File: src/rtl/reli_rx_seq_check_if.sv
// -----------------------------------------------------------------------------
// reli_rx_seq_check_if
// AXI-Stream style packet bus used on both sides of reli_rx_seq_check.
//   tdata/tkeep/tlast/tuser : beat payload, qualified by tvalid
//   tvalid / tready         : per-beat handshake
// Modports: master drives the payload and consumes tready; slave is the mirror.
// -----------------------------------------------------------------------------
interface reli_rx_seq_check_if #(
  parameter int unsigned DATA_WIDTH = 128,
  parameter int unsigned KEEP_WIDTH = DATA_WIDTH / 8,
  parameter int unsigned USER_WIDTH = 71
);
  logic [DATA_WIDTH-1:0] tdata;
  logic [KEEP_WIDTH-1:0] tkeep;
  logic                  tvalid;
  logic                  tready;
  logic                  tlast;
  logic [USER_WIDTH-1:0] tuser;

  modport master (output tdata, tkeep, tvalid, tlast, tuser, input tready);
  modport slave  (input tdata, tkeep, tvalid, tlast, tuser, output tready);
endinterface

File: src/rtl/reli_rx_seq_check.sv
// -----------------------------------------------------------------------------
// reli_rx_seq_check
// Receive-side PSN checker. Per packet, compares the PSN carried in tuser with a
// per-flow expected-PSN table, forwards in-order (and non-reliable) packets,
// drops ahead/duplicate packets, and emits one ACK/NACK word per reliable
// packet.
//
// Ports:
//   i_clk, i_rst          : clock, synchronous active-high reset
//   s_axis (slave)        : received packet stream
//   m_axis (master)       : accepted packet stream (combinational pass-through)
//   o_ack_info            : {type[1:0], flow_idx, psn}; 01 = ACK, 10 = NACK
//   o_ack_valid/i_ack_ready : ACK word handshake
//   i_flow_clr_valid/idx  : one-cycle strobe invalidating one table entry
//   o_stat_fwd_cnt        : forwarded-packet counter
//   o_stat_drop_cnt       : dropped-packet counter
//
// Build option: define RELI_RX_STAT_EN to implement the two statistics
// counters; otherwise both stat ports are tied to zero.
// -----------------------------------------------------------------------------
module reli_rx_seq_check #(
  parameter int unsigned DATA_WIDTH       = 128,
  parameter int unsigned KEEP_WIDTH       = DATA_WIDTH / 8,
  parameter int unsigned USER_WIDTH       = 71,
  parameter int unsigned FLOW_IDX_WIDTH   = 5,
  parameter int unsigned PSN_WIDTH        = 32,
  parameter int unsigned PSN_OFFSET       = 0,
  parameter int unsigned FLOW_OFFSET      = 32,
  parameter int unsigned RELI_FLAG_OFFSET = 37
) (
  input  logic                                  i_clk,
  input  logic                                  i_rst,
  reli_rx_seq_check_if.slave                    s_axis,
  reli_rx_seq_check_if.master                   m_axis,
  output logic [2+FLOW_IDX_WIDTH+PSN_WIDTH-1:0] o_ack_info,
  output logic                                  o_ack_valid,
  input  logic                                  i_ack_ready,
  input  logic                                  i_flow_clr_valid,
  input  logic [FLOW_IDX_WIDTH-1:0]             i_flow_clr_idx,
  output logic [31:0]                           o_stat_fwd_cnt,
  output logic [31:0]                           o_stat_drop_cnt
);

  localparam int unsigned Depth    = 2 ** FLOW_IDX_WIDTH;
  localparam logic [1:0]  TypeAck  = 2'b01;
  localparam logic [1:0]  TypeNack = 2'b10;

  typedef enum logic [2:0] {StIdle, StLookup, StForward, StDrop, StAck} state_e;

  state_e                          r_state;
  logic [FLOW_IDX_WIDTH-1:0]       r_flow;
  logic [PSN_WIDTH-1:0]            r_psn;
  logic                            r_reli;
  logic                            r_ack_pend;
  logic [1:0]                      r_ack_type;
  logic [PSN_WIDTH-1:0]            r_ack_psn;
  logic [Depth-1:0]                r_tbl_vld;
  logic [PSN_WIDTH-1:0]            r_tbl_exp [Depth];
  logic [2+FLOW_IDX_WIDTH+PSN_WIDTH-1:0] r_ack_info;
  logic                            r_ack_valid;

  logic                 w_fwd;
  logic                 w_drop;
  logic                 w_s_ready;
  logic                 w_beat_last;
  logic [PSN_WIDTH-1:0] w_exp;
  logic [PSN_WIDTH-1:0] w_dist;

  assign w_fwd       = (r_state == StForward);
  assign w_drop      = (r_state == StDrop);
  assign w_s_ready   = w_drop | (w_fwd & m_axis.tready);
  assign w_beat_last = s_axis.tvalid & w_s_ready & s_axis.tlast;
  assign w_exp       = r_tbl_exp[r_flow];
  // Modular distance: top half of the range counts as "behind".
  assign w_dist      = r_psn - w_exp;

  assign s_axis.tready = w_s_ready;
  assign m_axis.tvalid = w_fwd & s_axis.tvalid;
  assign m_axis.tdata  = w_fwd ? s_axis.tdata : {DATA_WIDTH{1'b0}};
  assign m_axis.tkeep  = w_fwd ? s_axis.tkeep : {KEEP_WIDTH{1'b0}};
  assign m_axis.tlast  = w_fwd & s_axis.tlast;
  assign m_axis.tuser  = w_fwd ? s_axis.tuser : {USER_WIDTH{1'b0}};

  assign o_ack_info  = r_ack_info;
  assign o_ack_valid = r_ack_valid;

  always_ff @(posedge i_clk) begin
    if (i_rst) begin
      r_state     <= StIdle;
      r_flow      <= '0;
      r_psn       <= '0;
      r_reli      <= 1'b0;
      r_ack_pend  <= 1'b0;
      r_ack_type  <= '0;
      r_ack_psn   <= '0;
      r_tbl_vld   <= '0;
      r_ack_info  <= '0;
      r_ack_valid <= 1'b0;
    end else begin
      if (r_ack_valid && i_ack_ready) begin
        r_ack_valid <= 1'b0;
      end
      case (r_state)
        StIdle: begin
          // Peek the head beat; it is consumed later in FORWARD or DROP.
          if (s_axis.tvalid) begin
            r_flow  <= s_axis.tuser[FLOW_OFFSET +: FLOW_IDX_WIDTH];
            r_psn   <= s_axis.tuser[PSN_OFFSET +: PSN_WIDTH];
            r_reli  <= s_axis.tuser[RELI_FLAG_OFFSET];
            r_state <= StLookup;
          end
        end
        StLookup: begin
          r_ack_pend <= 1'b0;
          r_state    <= StForward;
          if (r_reli) begin
            r_ack_pend <= 1'b1;
            if (!r_tbl_vld[r_flow] || (w_dist == '0)) begin
              r_ack_type <= TypeAck;
              r_ack_psn  <= r_psn;
            end else if (!w_dist[PSN_WIDTH-1]) begin
              r_state    <= StDrop;
              r_ack_type <= TypeNack;
              r_ack_psn  <= w_exp;
            end else begin
              r_state    <= StDrop;
              r_ack_type <= TypeAck;
              r_ack_psn  <= w_exp - PSN_WIDTH'(1);
            end
          end
        end
        StForward: begin
          if (w_beat_last) begin
            if (r_reli) begin
              r_tbl_exp[r_flow] <= r_psn + PSN_WIDTH'(1);
              r_tbl_vld[r_flow] <= 1'b1;
            end
            r_state <= r_ack_pend ? StAck : StIdle;
          end
        end
        StDrop: begin
          if (w_beat_last) begin
            r_state <= StAck;
          end
        end
        StAck: begin
          if (!r_ack_valid || i_ack_ready) begin
            r_ack_info  <= {r_ack_type, r_flow, r_ack_psn};
            r_ack_valid <= 1'b1;
            r_state     <= StIdle;
          end
        end
        default: r_state <= StIdle;
      endcase
      // Placed after the tlast write so a same-index clear takes priority.
      if (i_flow_clr_valid) begin
        r_tbl_vld[i_flow_clr_idx] <= 1'b0;
      end
    end
  end

`ifdef RELI_RX_STAT_EN
  logic [31:0] r_fwd_cnt;
  logic [31:0] r_drop_cnt;

  always_ff @(posedge i_clk) begin
    if (i_rst) begin
      r_fwd_cnt  <= '0;
      r_drop_cnt <= '0;
    end else begin
      if (w_fwd && w_beat_last) begin
        r_fwd_cnt <= r_fwd_cnt + 32'd1;
      end
      if (w_drop && w_beat_last) begin
        r_drop_cnt <= r_drop_cnt + 32'd1;
      end
    end
  end

  assign o_stat_fwd_cnt  = r_fwd_cnt;
  assign o_stat_drop_cnt = r_drop_cnt;
`else
  assign o_stat_fwd_cnt  = '0;
  assign o_stat_drop_cnt = '0;
`endif

endmodule

File: src/flat_wrapper.sv
// flat-port wrapper written by rule: the top's interface ports become plain ports
module reli_rx_seq_check_flat 
#(
  parameter int unsigned DATA_WIDTH       = 128,
  parameter int unsigned KEEP_WIDTH       = DATA_WIDTH / 8,
  parameter int unsigned USER_WIDTH       = 71,
  parameter int unsigned FLOW_IDX_WIDTH   = 5,
  parameter int unsigned PSN_WIDTH        = 32,
  parameter int unsigned PSN_OFFSET       = 0,
  parameter int unsigned FLOW_OFFSET      = 32,
  parameter int unsigned RELI_FLAG_OFFSET = 37
)
  (i_clk, i_rst, o_ack_info, o_ack_valid, i_ack_ready, i_flow_clr_valid, i_flow_clr_idx, o_stat_fwd_cnt, o_stat_drop_cnt, s_axis_tdata, s_axis_tkeep, s_axis_tvalid, s_axis_tlast, s_axis_tuser, s_axis_tready, m_axis_tdata, m_axis_tkeep, m_axis_tvalid, m_axis_tlast, m_axis_tuser, m_axis_tready);
  reli_rx_seq_check_if #(.DATA_WIDTH(DATA_WIDTH), .KEEP_WIDTH(KEEP_WIDTH), .USER_WIDTH(USER_WIDTH)) s_axis_i ();
  reli_rx_seq_check_if #(.DATA_WIDTH(DATA_WIDTH), .KEEP_WIDTH(KEEP_WIDTH), .USER_WIDTH(USER_WIDTH)) m_axis_i ();
  input  logic i_clk;
  input  logic i_rst;
  output logic [2+FLOW_IDX_WIDTH+PSN_WIDTH-1:0] o_ack_info;
  output logic o_ack_valid;
  input  logic i_ack_ready;
  input  logic i_flow_clr_valid;
  input  logic [FLOW_IDX_WIDTH-1:0] i_flow_clr_idx;
  output logic [31:0] o_stat_fwd_cnt;
  output logic [31:0] o_stat_drop_cnt;
  input wire logic [$bits(s_axis_i.tdata)-1:0] s_axis_tdata;
  input wire logic [$bits(s_axis_i.tkeep)-1:0] s_axis_tkeep;
  input wire logic [$bits(s_axis_i.tvalid)-1:0] s_axis_tvalid;
  input wire logic [$bits(s_axis_i.tlast)-1:0] s_axis_tlast;
  input wire logic [$bits(s_axis_i.tuser)-1:0] s_axis_tuser;
  output wire logic [$bits(s_axis_i.tready)-1:0] s_axis_tready;
  output wire logic [$bits(m_axis_i.tdata)-1:0] m_axis_tdata;
  output wire logic [$bits(m_axis_i.tkeep)-1:0] m_axis_tkeep;
  output wire logic [$bits(m_axis_i.tvalid)-1:0] m_axis_tvalid;
  output wire logic [$bits(m_axis_i.tlast)-1:0] m_axis_tlast;
  output wire logic [$bits(m_axis_i.tuser)-1:0] m_axis_tuser;
  input wire logic [$bits(m_axis_i.tready)-1:0] m_axis_tready;
  assign s_axis_i.tdata = s_axis_tdata;
  assign s_axis_i.tkeep = s_axis_tkeep;
  assign s_axis_i.tvalid = s_axis_tvalid;
  assign s_axis_i.tlast = s_axis_tlast;
  assign s_axis_i.tuser = s_axis_tuser;
  assign s_axis_tready = s_axis_i.tready;
  assign m_axis_tdata = m_axis_i.tdata;
  assign m_axis_tkeep = m_axis_i.tkeep;
  assign m_axis_tvalid = m_axis_i.tvalid;
  assign m_axis_tlast = m_axis_i.tlast;
  assign m_axis_tuser = m_axis_i.tuser;
  assign m_axis_i.tready = m_axis_tready;
  reli_rx_seq_check #(.DATA_WIDTH(DATA_WIDTH), .KEEP_WIDTH(KEEP_WIDTH), .USER_WIDTH(USER_WIDTH), .FLOW_IDX_WIDTH(FLOW_IDX_WIDTH), .PSN_WIDTH(PSN_WIDTH), .PSN_OFFSET(PSN_OFFSET), .FLOW_OFFSET(FLOW_OFFSET), .RELI_FLAG_OFFSET(RELI_FLAG_OFFSET)) u_core (.i_clk(i_clk), .i_rst(i_rst), .s_axis(s_axis_i), .m_axis(m_axis_i), .o_ack_info(o_ack_info), .o_ack_valid(o_ack_valid), .i_ack_ready(i_ack_ready), .i_flow_clr_valid(i_flow_clr_valid), .i_flow_clr_idx(i_flow_clr_idx), .o_stat_fwd_cnt(o_stat_fwd_cnt), .o_stat_drop_cnt(o_stat_drop_cnt));
endmodule
File: config.mk
export PLATFORM = ihp-sg13g2
export DESIGN_NAME = reli_rx_seq_check_flat
export DESIGN_NICKNAME = d
export VERILOG_FILES = /design/src/rtl/reli_rx_seq_check_if.sv /design/src/rtl/reli_rx_seq_check.sv /design/src/flat_wrapper.sv
export SDC_FILE = /design/constraint.sdc
export NUM_CORES = 1
export LEC_CHECK = 0
export BUFFER_PORTS_ARGS = -buffer_cell sg13g2_buf_2
export CAP_MARGIN = 15
export CORE_ASPECT_RATIO = 1.1
export CORE_MARGIN = 20
export CORE_UTILIZATION = 60
export DETAILED_ROUTE_END_ITERATION = 6
export PLACE_DENSITY = 0.82
export SYNTH_ARGS = -nofsm -noshare
export SYNTH_HDL_FRONTEND = slang
export SYNTH_SLANG_ARGS = --single-unit
File: constraint.sdc
create_clock -name i_clk -period 3.9 [get_ports i_clk]
set_input_delay 0.195 -clock i_clk [delete_from_list [all_inputs] [get_ports i_clk]]
set_output_delay 0.195 -clock i_clk [all_outputs]
set_load 0.005 [all_outputs]
==> results.md <==
- Number of nets in the final layout: around 8500
- Largest clock skew in the final design: ~0.014 ns
- # port buffers: 484
- Antenna violations before repair: 1
- Fmax: around 0.27 GHz
- Number of global-route vias before repair: between 50000 and 60000
- Least-Margin Pin Slew: 1.29 ns
- Distinct cell type count after synthesis: 42
- Number of maximum-capacitance constraint violations: 0
- Crit path max fanout: 8
- Normalized max-slew margin: 0.485
- Row count: roughly 120
- Nature of the critical path endpoint: register
- Metal2 Wirelength: ~130000 microns
- Max IR drop VDD: 11.2 mV
- Number of buffers on the longest clock path: 4
- Post-Syn Instances: between 6000 and 7000
- Worst path most repeated cell: sg13g2_buf_8
- TritonCTS buffer count: between 150 and 200
- DRT antenna net count: 0
- Die area: 0.219 sq mm
- Sum of overflow across all layers after global routing: 0
- Portion of synthesized cell area occupied by the leading cell type: 0.525
- Detailed placement HPWL: around 210000 microns
- Type of the worst setup path: register to register
- Static leakage: 3920 nW
- Critical path's slowest cell: sg13g2_a221oi_1
- Pwr Density: 257 mW/mm^2
- Total Metal3 wirelength after detailed routing: roughly 120000 microns
- Buffer cell driving the clock tree root: sg13g2_buf_16
- Mapped Area: between 0.1 and 0.15 sq mm
- Yosys Warn Count: 1
- Chain of cells forming the critical path: buf_8, buf_8, buf_8, buf_8, mux4_1, mux2_2, a221oi_1, buf_2, nand2_2, a221oi_1, buf_1, a21o_1, a21oi_1, nand2_1, nand3_1, a221oi_1, buf_2, and4_1, nand4_1, nor4_2, buf_1, buf_8, nor4_1, nor3_1
- Clock tree sinks: between 1000 and 1500
- Top_reg_cell synth: sg13g2_dfrbpq_1
- Setup violators final: 0
- Arrival time of the worst setup path: 4.03 ns
- Avg Cell Area, Syn: 17.9 sq um
- Core Footprint: 0.180 sq mm
- Number of iterations in the first detailed-routing pass: 5
- Vertical die dimension: between 400 and 500 microns
- Drt via density: ~6.3
- Area after detailed placement: between 0.1 and 0.15 sq mm
- Hold WC Path Type: input port to register
- Via total after detailed routing: 52500
- Number of slew-limit violations in the final report: 0
- Reg-to-reg setup timing slack: about 0.14 ns
- Setup Total Neg Slack: 0 ns
- Clock network latency to the later pin of the worst-skew pair: around 0.42 ns
- CTS H-Tree Depth: 5
- Final min period: between 3 and 4 ns
- Aggregate routed wire length: between 200000 and 300000 microns
- Fraction of layout cells with a size suffix above 1: 0.114
- Num tapcells: 0
- Uppermost signal routing layer after detailed routing: Metal5
- Crit share post-route: 0.963
- Die span in x: 448 microns
- Pins over their fanout limit: 1
- Total global routing track utilization: 0.157
- Largest net degree at the start of global routing: 17
- Worst Hold Slack: approximately 0.11 ns
- Metal4 WL: approximately 22000 microns
- Initial DRC Count: 4102
- Part of the Yosys area used for sequential elements: 0.525
- Status: finished, violations left
- Area of all placed cells without fillers: 0.133 sq mm
- Number of synthesized register bits: around 1200
- Routability-driven placement congestion ratio: between 0.6 and 0.7
- Effective utilization at floorplan: 0.609
- IO Pins: about 550
- Final Hold Fails: 0
- Layout Area Growth over Synthesis: 21.5%
- Clock edge transition at the registers on the reported setup and hold paths: roughly 0.03 ns
- Synth area leaders: sg13g2_dfrbpq_1 (53%), sg13g2_a21oi_1 (9.6%), sg13g2_nor2_1 (8.4%)
- CTS tree: done
- Largest stage delay on the critical path: between 0.2 and 0.3 ns
- Startpoint kind of the worst setup timing path: register
- DRC: 0
- Failing checks: max-fanout violations
- Required arrival time at the worst endpoint: approximately 4.2 ns
- Most area-hungry cell type in the Yosys netlist: sg13g2_dfrbpq_1
- First-pass GRT wire length: 400000 microns
- Wire length per cell: roughly 33 microns
repair_timing:
action	4_1_cts	5_1_grt
endpoints found under the hold margin	35	0
endpoints found under the setup margin	35	35
gates resized for setup	3	66
setup buffers	0	19
pin swaps	0	29
hold buffers	35	0
cloned	0	0
report_power, final:
part	switching [W]	internal, W	total [W]
Clock	0.00383	0.00783	0.0117
Combinational	0.00328	0.00269	0.00597
Sequential	0.000126	0.0165	0.0167
cells in the final DEF, fill, tap and decap left out, types with 41 or more instances in the layout:
master           synthesis  routed
sg13g2_nor4_1           56      52
sg13g2_buf_1           563     761
sg13g2_xnor2_1          75      75
sg13g2_nand3_1          70      70
sg13g2_dfrbpq_1       1177    1176
sg13g2_nand2_1         259     259
sg13g2_a21oi_1        1164    1160
sg13g2_mux4_1          176     176
sg13g2_nor2_1         1263    1263
sg13g2_mux2_1          246     244
sg13g2_inv_1            52      53
sg13g2_nor3_1           83      82
sg13g2_buf_16           34     210
sg13g2_tiehi             1    1177
sg13g2_and2_1          251     251
sg13g2_tielo             1      64
sg13g2_buf_8            51      41
sg13g2_o21ai_1         143     143
sg13g2_buf_2            56     599
sg13g2_nand2b_1         62      60
worst max-delay path: cells and delay by family, from the launching register on:
family,cells,cell delay (ns)
flip-flops,1,0.19
AO/OA/AOI/OAI,5,0.92
AND/OR/NAND/NOR,8,0.89
multiplexers,2,0.45
buffers and inverters,9,1.13
final cells by class:
cell class | instances | area, sq um
Multi-Input combinational cell | 4131 | 43800
Sequential cell | 1177 | 57700
Tie cell | 1241 | 9010
Fill cell | 7189 | 46900
Clock inverter | 1 | 5.44
Antenna cell | 1 | 5.44
Clock buffer | 210 | 9530
Timing Repair Buffer | 1471 | 13000
Inverter | 57 | 327
synth_stat cells (2+ instances only):
cell,n
sg13g2_and4_1,16
sg13g2_nor2b_1,31
sg13g2_buf_2,56
sg13g2_nand2_2,3
sg13g2_a21oi_1,1164
sg13g2_or3_1,7
sg13g2_a22oi_1,25
sg13g2_nand3_1,70
sg13g2_or2_1,21
sg13g2_nand2b_1,62
sg13g2_xor2_1,14
sg13g2_nand3b_1,11
sg13g2_or4_1,25
sg13g2_nand4_1,28
sg13g2_nor3_2,12
sg13g2_buf_8,51
sg13g2_inv_1,52
sg13g2_nor4_1,56
sg13g2_a21oi_2,3
sg13g2_mux4_1,176
sg13g2_o21ai_1,143
sg13g2_dfrbpq_1,1177
sg13g2_nor2_1,1263
sg13g2_and3_1,14
sg13g2_and2_1,251
sg13g2_inv_2,3
sg13g2_inv_4,2
sg13g2_nor3_1,83
sg13g2_buf_16,34
sg13g2_nand2_1,259
sg13g2_mux2_1,246
sg13g2_buf_4,50
sg13g2_nor2_2,2
sg13g2_a221oi_1,34
sg13g2_xnor2_1,75
sg13g2_nor4_2,17
sg13g2_buf_1,563
sg13g2_a21o_1,18
state kept, by name, summed over array words and instances (netlist names), named ones only:
register / cells
u_core.r_ack_pend: 1
u_core.r_flow: 5
u_core.r_reli: 1
u_core.o_ack_info: 39
u_core.o_ack_valid: 1
u_core.r_state: 3
u_core.r_tbl_vld: 32
u_core.r_ack_type: 2
u_core.r_tbl_exp: 1024
u_core.r_ack_psn: 32
u_core.r_psn: 32
stage by stage:
| stage | cells | total power [W] | utilization | worst slack [ns] |
|---|---|---|---|---|
| 4_1_cts | 8269 | 0.0340 | 0.737 | 0.0391 |
| 6_report | 8289 | 0.0343 | 0.740 | 0.145 |
| 3_5_place_dp | 8023 | 0.0224 | 0.681 | -0.123 |
| 3_3_place_gp | 8022 | 0.0223 | 0.681 | 0.120 |
| 5_1_grt | 8288 | 0.0351 | 0.740 | -0.0410 |
| 2_1_floorplan | 7360 | 0.0210 | - | 0.803 |
worst paths after layout:
path	start	to	cells past startpoint
worst max-delay path	register	u_core.r_ack_psn[25]	24
worst max register to register	register	u_core.r_ack_psn[25]	24
worst min register to register	u_core.r_tbl_vld[22]	u_core.r_tbl_vld[22]	2
worst min-delay path	s_axis_tvalid	u_core.r_state[1]	3
kinds of logic after synthesis:
| kind of cell | synth area share |
|---|---|
| AO/OA/AOI/OAI | 0.118 |
| XOR/XNOR | 0.0118 |
| buffers and inverters | 0.0765 |
| flip-flops | 0.525 |
| multiplexers | 0.102 |
| other | 0.000132 |
| AND/OR/NAND/NOR | 0.167 |
routing by layer:
| metal | track usage | vias up |
|---|---|---|
| Metal5 | 0.000169 | - |
| Metal4 | 0.0185 | 52 |
| Metal3 | 0.243 | 2646 |
| Metal2 | 0.381 | 24800 |
| Metal1 | - | 25000 |
(Power assumes the default switching activity.)
